### config.mk
export PLATFORM = asap7
export DESIGN_NAME = tmem_read_responder
export DESIGN_NICKNAME = d
export VERILOG_FILES = /design/src/rtl/tmem_read_responder.sv
export SDC_FILE = /design/constraint.sdc
export NUM_CORES = 1
export LEC_CHECK = 0
export BUFFER_PORTS_ARGS = -buffer_cell BUFx2_ASAP7_75t_R
export CORE_MARGIN = 2
export CORE_UTILIZATION = 53
export CORNER = WC
export CTS_CLUSTER_SIZE = 16
export DETAILED_ROUTE_END_ITERATION = 12
export PLACE_DENSITY_LB_ADDON = 0.1
export SLEW_MARGIN = 10
export SYNTH_ARGS = -nofsm -noshare
export SYNTH_HDL_FRONTEND = slang
export SYNTH_SLANG_ARGS = --single-unit
### constraint.sdc
# times in ps, capacitances in fF
create_clock -name Clock -period 577 [get_ports Clock]
set_input_delay 57.7 -clock Clock [delete_from_list [all_inputs] [get_ports Clock]]
set_output_delay 57.7 -clock Clock [all_outputs]
set_load 3 [all_outputs]
### src/rtl/tmem_read_responder.sv
// ---------------------------------------------------------------------------
// tmem_read_responder
//
// Responder end of a core's texture-memory (TMEM) read handshake. A core
// raises iTMEMDataRequest with an address. The X component (top WIDTH bits)
// gives a word address on the external TMEM bus. This block reads three
// consecutive words and returns them as one row {word0, word1, word2}. The
// row is held, with oTMEMDataAvailable high, until the core drops its request
// (four-phase handshake).
//
// Optional feature: define TMEM_LAST_TEXEL_CACHE_EN to keep the last
// completed row and its base address. A repeat request to the same base is
// then answered directly from that copy, with no bus traffic. Without the
// macro there is no storage and iCacheInvalidate is ignored.
//
// Ports:
//   Clock              rising-edge system clock
//   Reset              asynchronous active-low reset
//   iTMEMDataRequest   core read request (level)
//   iTMEMReadAddress   request address; only X[MEM_ADDR_W-1:0] is used
//   oTMEMReadData      returned row {word0, word1, word2}
//   oTMEMDataAvailable row valid (level, until the request drops)
//   oMemReadReq        external read request, held until iMemAck
//   oMemAddr           external word address
//   iMemAck            one-cycle acknowledge; iMemData valid with it
//   iMemData           external read data
//   iCacheInvalidate   clears the last-texel cache valid bit
//   oBusy              high whenever the FSM is not idle
//
// MEM_ADDR_W must not exceed WIDTH.
// ---------------------------------------------------------------------------
module tmem_read_responder #(
    parameter int WIDTH      = 32,
    parameter int MEM_ADDR_W = 20
) (
    input  logic                  Clock,
    input  logic                  Reset,
    input  logic                  iTMEMDataRequest,
    input  logic [3*WIDTH-1:0]    iTMEMReadAddress,
    output logic [3*WIDTH-1:0]    oTMEMReadData,
    output logic                  oTMEMDataAvailable,
    output logic                  oMemReadReq,
    output logic [MEM_ADDR_W-1:0] oMemAddr,
    input  logic                  iMemAck,
    input  logic [WIDTH-1:0]      iMemData,
    input  logic                  iCacheInvalidate,
    output logic                  oBusy
);

    typedef enum logic [1:0] {
        S_IDLE    = 2'd0,
        S_FETCH   = 2'd1,
        S_RESPOND = 2'd2,
        S_ABORT   = 2'd3
    } state_t;

    state_t                  state_q;
    logic [1:0]              k_q;
    logic [2*WIDTH-1:0]      partial_q;   // words 0 and 1 while the fetch runs
    logic [3*WIDTH-1:0]      rdata_q;
    logic                    avail_q;
    logic                    mem_req_q;
    logic [MEM_ADDR_W-1:0]   mem_addr_q;

    logic [MEM_ADDR_W-1:0]   req_base;
    assign req_base = iTMEMReadAddress[2*WIDTH +: MEM_ADDR_W];

`ifdef TMEM_LAST_TEXEL_CACHE_EN
    logic [MEM_ADDR_W-1:0]   base_q;
    logic [3*WIDTH-1:0]      cache_row_q;
    logic [MEM_ADDR_W-1:0]   cache_addr_q;
    logic                    cache_valid_q;
    logic                    cache_hit;
    assign cache_hit = cache_valid_q && (cache_addr_q == req_base);

    logic unused_inputs;
    assign unused_inputs = ^iTMEMReadAddress;
`else
    logic unused_inputs;
    assign unused_inputs = ^{iTMEMReadAddress, iCacheInvalidate};
`endif

    always_ff @(posedge Clock or negedge Reset) begin
        if (!Reset) begin
            state_q       <= S_IDLE;
            k_q           <= 2'd0;
            partial_q     <= '0;
            rdata_q       <= '0;
            avail_q       <= 1'b0;
            mem_req_q     <= 1'b0;
            mem_addr_q    <= '0;
`ifdef TMEM_LAST_TEXEL_CACHE_EN
            base_q        <= '0;
            cache_row_q   <= '0;
            cache_addr_q  <= '0;
            cache_valid_q <= 1'b0;
`endif
        end else begin
            case (state_q)
                S_IDLE: begin
                    if (iTMEMDataRequest) begin
`ifdef TMEM_LAST_TEXEL_CACHE_EN
                        base_q <= req_base;
                        if (cache_hit) begin
                            rdata_q <= cache_row_q;
                            avail_q <= 1'b1;
                            state_q <= S_RESPOND;
                        end else
`endif
                        begin
                            k_q        <= 2'd0;
                            mem_addr_q <= req_base;
                            mem_req_q  <= 1'b1;
                            state_q    <= S_FETCH;
                        end
                    end
                end

                S_FETCH: begin
                    if (!iTMEMDataRequest) begin
                        // An ack arriving with the drop completes the read in
                        // flight, so nothing is left outstanding.
                        if (iMemAck) begin
                            mem_req_q <= 1'b0;
                            state_q   <= S_IDLE;
                        end else begin
                            state_q   <= S_ABORT;
                        end
                    end else if (iMemAck) begin
                        if (k_q == 2'd2) begin
                            // Last word goes straight into the output row.
                            rdata_q   <= {partial_q, iMemData};
                            avail_q   <= 1'b1;
                            mem_req_q <= 1'b0;
                            state_q   <= S_RESPOND;
`ifdef TMEM_LAST_TEXEL_CACHE_EN
                            cache_row_q   <= {partial_q, iMemData};
                            cache_addr_q  <= base_q;
                            cache_valid_q <= 1'b1;
`endif
                        end else begin
                            if (k_q == 2'd0) begin
                                partial_q[2*WIDTH-1:WIDTH] <= iMemData;
                            end else begin
                                partial_q[WIDTH-1:0] <= iMemData;
                            end
                            k_q        <= k_q + 2'd1;
                            mem_addr_q <= mem_addr_q + MEM_ADDR_W'(1);
                        end
                    end
                end

                S_RESPOND: begin
                    if (!iTMEMDataRequest) begin
                        avail_q <= 1'b0;
                        state_q <= S_IDLE;
                    end
                end

                S_ABORT: begin
                    // Let the outstanding read finish; issue nothing further.
                    if (!mem_req_q) begin
                        state_q <= S_IDLE;
                    end else if (iMemAck) begin
                        mem_req_q <= 1'b0;
                        state_q   <= S_IDLE;
                    end
                end

                default: state_q <= S_IDLE;
            endcase

`ifdef TMEM_LAST_TEXEL_CACHE_EN
            // Placed after the case so invalidate overrides a same-cycle set.
            if (iCacheInvalidate) begin
                cache_valid_q <= 1'b0;
            end
`endif
        end
    end

    assign oTMEMReadData      = rdata_q;
    assign oTMEMDataAvailable = avail_q;
    assign oMemReadReq        = mem_req_q;
    assign oMemAddr           = mem_addr_q;
    assign oBusy              = (state_q != S_IDLE);

endmodule

==> out/results.tsv, run 1 <==
metric	value	unit
Initial Util	54.49	%
critical path's most frequent cell	OR5x1	
CTS Buffer Depth	2	
Synth Flop Type	DFFASRHQNx1	
Setup crit end kind	register	
count leader, synth	DFFASRHQNx1	
Final Hold Viols	0	
compound-cell area share of the yosys netlist	18.53	%
number of buffers created by CTS	17	
core box area	224.5	um2
hpwl dp	1.743	mm
wl on M2	917	um
Final Setup Violations	0	
status	finished clean	
fraction of layout instances using a drive strength above 1	34.89	%
CTS root buffer	BUFx4	
clk sinks	186	
Die Area	368.4	um2
Worst Path Arrival	586	ps
global-route wire length before repair	4.025	mm
top layer reached by signal wires	M5	
Post-CTS Setup Inserts	0	
Reg area	70.51	um2
Synth Cell Area	122.4	um2
CP cell instances	OR5x1, OR5x1, OR5x1, OAI21x1, AO22x2	
Syn Inst Count	815	
worst skew pair latency	126	ps
IO Pins	252	
skew final	9.128	ps
wire length on M3	1.199	mm
vias in the first global route	7981	
input/output buffers	174	
RSZ-0062 raised after global routing	no	
CTS tree	built	
Simple-Gate Fraction of Synth Area	15.78	%
sequential fraction of the synthesis area	57.63	%
Detail Route Antenna Nets	0	
Worst Path Required	670	ps
area growth from synthesis to final layout	28.03	%
setup_tns	0	ps
Worst IR Drop VDD	3284	uV
area share of the largest cell type after synthesis	57.63	%
largest net degree at the start of global routing	84	
most frequent cells after synthesis	DFFASRHQNx1 (186), INVx1 (129), AO21x1 (119)	
final wirelength	2.502	mm
Synth warnings	1	
crit path max-delay cell type	DFFASRHQNx1	
Tot GR Track Use	8.268	%
Slew HR	33.81	%
fillers	1259	
startpoint types	register	
Max-Cap Viols	0	
post-synthesis adder-cell area fraction	0	%
Worst R2R Setup Slack	84	ps
DRC	0	
Vias/cell	6.293	
TritonRoute pass-1 iters	4	
n_diodes	0	
syn avg cell area	0.1501	um2
slowest stage delay, CP	122	ps
PwrDens	9302	mW/mm2
minimum clock period after layout	492.7	ps
Overall Power	1.457	mW
FMAX	2030	MHz
Yosys reg bits	186	
cell depth of the worst flop-to-flop path	5	
H-tree depth	4	
FP Rows	55	
Die H	19.19	um
mean routed wirelength per cell	1.817	um
M4 wire len	287	um
Nets	1387	
final slew viol count	0	
Slew @ Worst Pin	211.8	ps
Leak Pwr	1412	nW
clock transition at the registers of the reported paths	28	ps
Period Utilization, post-route	85.39	%
Unique masters post-synth	28	
CP Max Fanout	7	
Via Count	8665	
multi-input logic area	42.14	um2
main combinational cell family by area after synthesis	compound AO/OA/AOI/OAI gates	
worst hold stages	5	
Final GP Congestion	0.5647	
Synth area leaders	DFFASRHQNx1 (58%), AO21x1 (8.5%), OA21x2 (6.3%)	
worst hold-check path type	in2reg	
class of the most critical setup path	reg2reg	
Die Width	19.19	um
GR Overflow Total	0	
XOR/XNOR Fraction of Synth Area	0.1311	%
post-synth top area cell	DFFASRHQNx1	
ys async rst share	100.0	%
initial drt markers	362	
## worst max-delay path: cells and delay by family, from the launching register on
| kind | cells | cell delay [ps] |
|---|---|---|
| simple gates | 3 | 285 |
| flops | 1 | 122 |
| compound gates | 2 | 51 |
## path summary, 6_finish.rpt
| check | startpoint | to |
|---|---|---|
| worst max-delay path | oMemAddr[13] | oMemAddr[19] |
| worst min-delay path | iTMEMReadAddress[83] | oMemAddr[19] |
| worst max register to register | oMemAddr[13] | oMemAddr[19] |
| worst min register to register | oMemAddr[10] | oMemAddr[10] |
| max in group asynchronous | Reset | oTMEMReadData[20] |
| min in group asynchronous | Reset | oMemAddr[18] |
## cells by family (layout without fill, tap and decap cells)
logic type             Yosys count  count (layout)
AO/OA/AOI/OAI                  231             231
AND/OR/NAND/NOR                216             216
flip-flops                     186             186
buffers and inverters          180             447
other                            1             186
XOR/XNOR                         1               1
## sequential cells by signal (all words and copies together), names as in the netlist
register / cells
oTMEMReadData: 96
partial_q: 64
oMemAddr: 20
k_q: 2
state_q: 2
oMemReadReq: 1
oTMEMDataAvailable: 1
## final cells by class
class / count / share of cell area (%)
clock inverters: 13 / 1.136
clock buffers: 19 / 2.308
well taps: 110 / 2.048
multi-input cells: 448 / 26.90
inverters: 130 / 3.649
repair buffers: 285 / 13.76
tie cells: 186 / 5.194
flip-flops and latches: 186 / 45.01
## placed cells by master (no fill, tap or decap), types with 2 or more instances in the layout
cell	n
BUFx2	273
DFFASRHQNx1	186
TIEHIx1	186
INVx1	129
AO21x1	119
OA21x2	76
NOR2x1	73
NAND2x1	68
AND2x2	36
BUFx10	16
AO22x1	15
OR3x1	11
OAI21x1	8
OR5x1	6
OR2x2	6
AND3x1	6
AO32x1	6
INVx5	6
BUFx6f	6
OR4x1	4
OA211x2	4
INVx8	4
AND4x1	3
BUFx8	3
BUFx3	3
AND5x1	2
INVx6	2
BUFx5	2
## stage by stage
step | utilization (%) | cells | instance area, um2 | setup slack, ps | hold slack [ps]
6_report | 69.77 | 1377 | 156.6 | 84.33 | 10.33
5_1_grt | 69.77 | 1377 | 156.6 | 74.67 | 3.777
4_1_cts | 69.73 | 1376 | 156.6 | 84.13 | 4.544
3_5_place_dp | 64.43 | 1256 | 144.7 | 90.70 | 91.13
3_3_place_gp | 64.43 | 1256 | 144.7 | 94.92 | 92.06
2_1_floorplan | - | 1000 | 130.4 | 95.36 | 29.45
## where the power goes
group / switching [mW] / leakage (nW) / internal, mW
Combinational: 0.322 / 864 / 0.290
Sequential: 0.0880 / 446 / 0.518
Clock: 0.123 / 102 / 0.115
Total: 0.532 / 1410 / 0.923
## layer usage
layer	global-route usage, %	vias up
M5	2.121	0
M6	0	0
M1	-	3289
M2	18.65	4732
M4	3.662	111
M7	0	-
M3	16.28	533
## timing repair
item                       CTS  global route
setup endpoints to repair    0             0
hold endpoints to repair   200             1
hold buffers                88             1
No activity file was read; power rests on OpenSTA's default activity.
==> inputs of run 2 (changes only) <==
--- a/config.mk
+++ b/config.mk
@@ -5,6 +5,7 @@
 export SDC_FILE = /design/constraint.sdc
 export NUM_CORES = 1
 export LEC_CHECK = 0
+export ABC_AREA = 1
 export BUFFER_PORTS_ARGS = -buffer_cell BUFx2_ASAP7_75t_R
 export CORE_MARGIN = 2
 export CORE_UTILIZATION = 53
==> out/results.tsv, run 2 <==
metric	value	unit
DRC	0	
GR Overflow Total	0	
input/output buffers	174	
initial drt markers	197	
slowest stage delay, CP	124	ps
Leak Pwr	1466	nW
Via Count	8883	
setup_tns	0	ps
Detail Route Antenna Nets	0	
class of the most critical setup path	reg2reg	
CTS root buffer	BUFx4	
final slew viol count	0	
Period Utilization, post-route	84.48	%
M4 wire len	253	um
FF-to-FF Start	state_q[0]	
clock transition at the registers of the reported paths	28	ps
fraction of layout instances using a drive strength above 1	33.33	%
IO Pins	252	
Max-Cap Viols	0	
Vias/cell	6.216	
Synth area leaders	DFFASRHQNx1 (56%), NAND2x1 (9.0%), OA21x2 (8.3%)	
H-tree depth	4	
critical path depth in cells	7	
post-synth top area cell	DFFASRHQNx1	
worst hold stages	3	
worst skew pair latency	126	ps
worst hold-check path type	in2reg	
WHS	10.47	ps
area growth from synthesis to final layout	27.39	%
CP Max Fanout	48	
Initial Util	54.45	%
Tot GR Track Use	8.322	%
Die H	19.46	um
clk sinks	186	
count leader, synth	DFFASRHQNx1	
wire length on M3	1.298	mm
cell depth of the worst flop-to-flop path	7	
FP Rows	56	
Yosys reg bits	186	
Worst IR Drop VDD	3368	uV
Synth warnings	1	
Die Width	19.46	um
commonest non-fill, non-tap cell in the layout	BUFx2	
Hold Path Origin	iTMEMDataRequest	
Final Setup Violations	0	
CTS Buffer Depth	2	
syn avg cell area	0.1482	um2
Worst Path Required	671	ps
mean routed wirelength per cell	1.837	um
vias in the first global route	8072	
ys async rst share	100.0	%
wl on M2	974	um
Final Hold Viols	0	
Worst Path Arrival	582	ps
Syn Inst Count	855	
largest net degree at the start of global routing	94	
Setup crit end kind	register	
Buf+Inv Stages, Crit Path	2	
number of buffers created by CTS	17	
most frequent cells after synthesis	DFFASRHQNx1 (186), INVx1 (136), NAND2x1 (130)	
minimum clock period after layout	487.5	ps
RSZ-0062 raised after global routing	no	
area share of the largest cell type after synthesis	55.65	%
Slew HR	36.68	%
Final GP Congestion	0.5336	
core box area	232.7	um2
CP cell instances	NOR2x2, INVx2, NOR2x1, AND2x2, BUFx5, NAND2x1, OA21x2	
skew final	9.147	ps
most frequent cells in the layout	BUFx2 (279), DFFASRHQNx1 (186), TIEHIx1 (186), INVx1 (136), NAND2x1 (130)	
Unique masters post-synth	26	
n_diodes	0	
Post-CTS Setup Inserts	0	
sequential fraction of the synthesis area	55.65	%
global-route wire length before repair	4.208	mm
max reg flops	96	
min setup slack post-route	89.55	ps
FMAX	2051	MHz
hpwl dp	1.809	mm
final wirelength	2.625	mm
crit path max-delay cell type	DFFASRHQNx1	
Nets	1437	
startpoint types	register	
Die Area	378.7	um2
CP top delay family	simple AND/OR/NAND/NOR gates	
Slew @ Worst Pin	202.6	ps
TritonRoute pass-1 iters	3	
Hold Crit Endpoint	oTMEMDataAvailable	
cts hold-fix bufs	98	
Synth Flop Type	DFFASRHQNx1	
CTS tree	built	
Synth Cell Area	126.7	um2
PwrDens	9350	mW/mm2
Post-Place Setup Slack	101.0	ps
RR Endpoint	oTMEMReadData[94]	
status	finished clean	
Worst R2R Setup Slack	90	ps
[run 2: cell count changes after synthesis, moves of 7 or more]
cell / delta
INVx1: +7
OA21x2: +27
OAI21x1: +14
AND2x2: -26
NAND2x1: +62
AO22x1: -15
AOI21x1: +14
NOR2x1: +19
OR3x1: -9
BUFx2: -9
AO21x1: -35
[run 2: logic make-up after synthesis]
group / share of synthesized area (%)
AO/OA/AOI/OAI: 18.70
AND/OR/NAND/NOR: 17.80
flip-flops: 55.65
buffers and inverters: 7.814
other: 0.03452
[run 2: power breakdown]
group	switching, mW	internal (mW)
registers	0.0972	0.515
clock network	0.124	0.115
logic	0.352	0.304
total	0.573	0.934
[run 2: final cells by class]
class / count / area, um2
tap: 112 / 3.266
multi-input combinational: 486 / 46.25
clock inverter: 13 / 1.968
sequential: 186 / 70.51
inverter: 139 / 6.138
timing repair buffer: 288 / 21.52
clock buffer: 19 / 3.616
tie: 186 / 8.136
fill: 1283 / 71.30
[run 2: worst reg2reg max path, stage delays in order (launching register included)]
cell and delay (ps):
DFFASRHQNx1 124, NOR2x2 49, INVx2 25, NOR2x1 21, AND2x2 59, BUFx5 90, NAND2x1 51, OA21x2 37
[run 2: how the worst max path moves through the flow]
stage               startpoint                 to
floorplan           state_q[1]  oTMEMReadData[32]
global placement    state_q[0]  oTMEMReadData[63]
detailed placement  state_q[0]  oTMEMReadData[61]
CTS                 state_q[0]  oTMEMReadData[94]
global route        state_q[0]  oTMEMReadData[94]
finish              state_q[0]  oTMEMReadData[94]
[run 2: metrics by stage]
step           instances  total power [mW]  util [%]  instance area, um2
3_5_place_dp        1299             1.271     63.85               148.6
2_1_floorplan       1040             1.104         -               134.8
4_1_cts             1429             1.519     69.36               161.4
3_3_place_gp        1299             1.264     63.85               148.6
6_report            1429             1.509     69.36               161.4
5_1_grt             1429             1.567     69.36               161.4
[run 2: layer usage]
| metal | part of all wire (%) | global-route usage [%] |
|---|---|---|
| M7 | 0 | 0 |
| M6 | 0 | 0 |
| M5 | 3.7 | 2.233 |
| M4 | 9.6 | 2.997 |
| M3 | 49 | 16.63 |
| M2 | 37 | 18.90 |
==> inputs of run 3 (changes only) <==
==> constraint.sdc (replaced) <==
# times in ps, capacitances in fF
create_clock -name Clock -period 480 [get_ports Clock]
set_input_delay 48 -clock Clock [delete_from_list [all_inputs] [get_ports Clock]]
set_output_delay 48 -clock Clock [all_outputs]
set_load 3 [all_outputs]
==> out/results.tsv, run 3 (synthesized netlist as in run 2, its figures left out) <==
metric	value	unit
status	finished clean	
Non-Filler Instances	1438	
Period Utilization, post-route	93.26	%
setup_tns	0	ps
n_diodes	0	
number of buffers created by CTS	17	
RSZ-0062 raised after global routing	no	
cell depth of the worst flop-to-flop path	7	
class of the most critical setup path	reg2reg	
Tot GR Track Use	8.278	%
slowest stage delay, CP	100	ps
CP cell instances	INVx3, NOR2x2, BUFx2, AND3x1, BUFx6f, NOR2x1, AO21x1	
Die Width	19.46	um
Final Setup Violations	0	
clk sinks	186	
Setup crit end kind	register	
mean routed wirelength per cell	1.805	um
wire length on M3	1.259	mm
CTS root buffer	BUFx4	
worst skew pair latency	127	ps
final core occ	69.75	%
FP Rows	56	
top layer reached by signal wires	M5	
Slew HR	34.51	%
clock transition at the registers of the reported paths	30	ps
area growth from synthesis to final layout	28.10	%
CTS tree	built	
Die H	19.46	um
hpwl dp	1.823	mm
DRC	0	
DP Cell Count	1305	
Worst R2R Setup Slack	32	ps
CP Max Fanout	34	
Vias/cell	6.168	
wl on M2	968	um
startpoint types	register	
Slew @ Worst Pin	209.6	ps
min setup slack post-route	32.36	ps
Nets	1448	
Worst Path Required	592	ps
GR Overflow Total	0	
FF-to-FF Start	state_q[1]	
core box area	232.7	um2
H-tree depth	4	
FMAX	2234	MHz
global-route wire length before repair	4.175	mm
Leak Pwr	1481	nW
RR Endpoint	partial_q[9]	
Detail Route Antenna Nets	0	
Initial Util	54.45	%
most frequent cells in the layout	BUFx2 (284), DFFASRHQNx1 (186), TIEHIx1 (186), INVx1 (136), NAND2x1 (130)	
TritonRoute pass-1 iters	4	
initial drt markers	161	
input/output buffers	174	
Die Area	378.7	um2
vias in the first global route	8101	
Via Count	8869	
M4 wire len	262	um
Worst Path Arrival	560	ps
Final Hold Viols	0	
final slew viol count	0	
final wirelength	2.596	mm
IO Pins	252	
PwrDens	11110	mW/mm2
crit path max-delay cell type	DFFASRHQNx1	
commonest non-fill, non-tap cell in the layout	BUFx2	
CTS Buffer Depth	2	
largest net degree at the start of global routing	92	
Worst IR Drop VDD	3964	uV
fraction of layout instances using a drive strength above 1	33.79	%
skew final	9.287	ps
Max-Cap Viols	0	
minimum clock period after layout	447.6	ps
max reg flops	96	
Final GP Congestion	0.5332	
worst hold-check path type	in2async	
Post-Place Setup Slack	36.94	ps
-- run 3: changes by cell type in the layout (fill, tap and decap cells not counted), sizes merged --
cell     previous run  this run
BUF               307       318
CKINVDC             2         3
INV               150       147
-- run 3: final cells by class --
| class | instances | area, um2 |
|---|---|---|
| clock inverters | 11 | 1.691 |
| fillers | 1278 | 70.39 |
| well taps | 112 | 3.266 |
| tie cells | 186 | 8.136 |
| multi-input cells | 486 | 46.25 |
| inverters | 139 | 6.138 |
| clock buffers | 19 | 3.776 |
| repair buffers | 299 | 22.54 |
| flip-flops and latches | 186 | 70.51 |
-- run 3: worst max-delay path, delay by kind of cell (launching register included) --
family          cells  cell delay, ps
buf+inv             3             154
simple gates        3             123
flops               1             100
compound gates      1              37
-- run 3: how the worst max path moves through the flow --
stage | from | end
5_1_grt | state_q[1] | partial_q[9]
3_3_place_gp | state_q[1] | partial_q[7]
2_1_floorplan | state_q[1] | oTMEMReadData[32]
4_1_cts | state_q[1] | partial_q[4]
6_report | state_q[1] | partial_q[9]
3_5_place_dp | state_q[1] | partial_q[5]
-- run 3: power by group --
part | switching, mW | internal, mW
clock | 0.135 | 0.139
sequential | 0.114 | 0.620
combinational | 0.425 | 0.370
-- run 3: per-stage QoR --
step                      power, mW  hold WS (ps)  area, um2
after floorplan               1.327         19.75      134.8
after global placement        1.523         84.05      149.2
after detailed placement      1.531         84.95      149.2
after CTS                     1.817        0.2530      162.1
after global routing          1.875        0.8368      162.3
final                         1.804         3.718      162.3
-- run 3: timing repair --
action,4_1_cts,5_1_grt
endpoints found under the hold margin,209,3
setup buffers,0,0
hold buffers,100,3
-- run 3: metal layers --
| metal | vias up | GRT usage (%) |
|---|---|---|
| M1 | 3390 | - |
| M2 | 4878 | 19.01 |
| M3 | 488 | 16.15 |
| M4 | 113 | 3.088 |
| M5 | 0 | 2.410 |
| M6 | 0 | 0 |
| M7 | - | 0 |
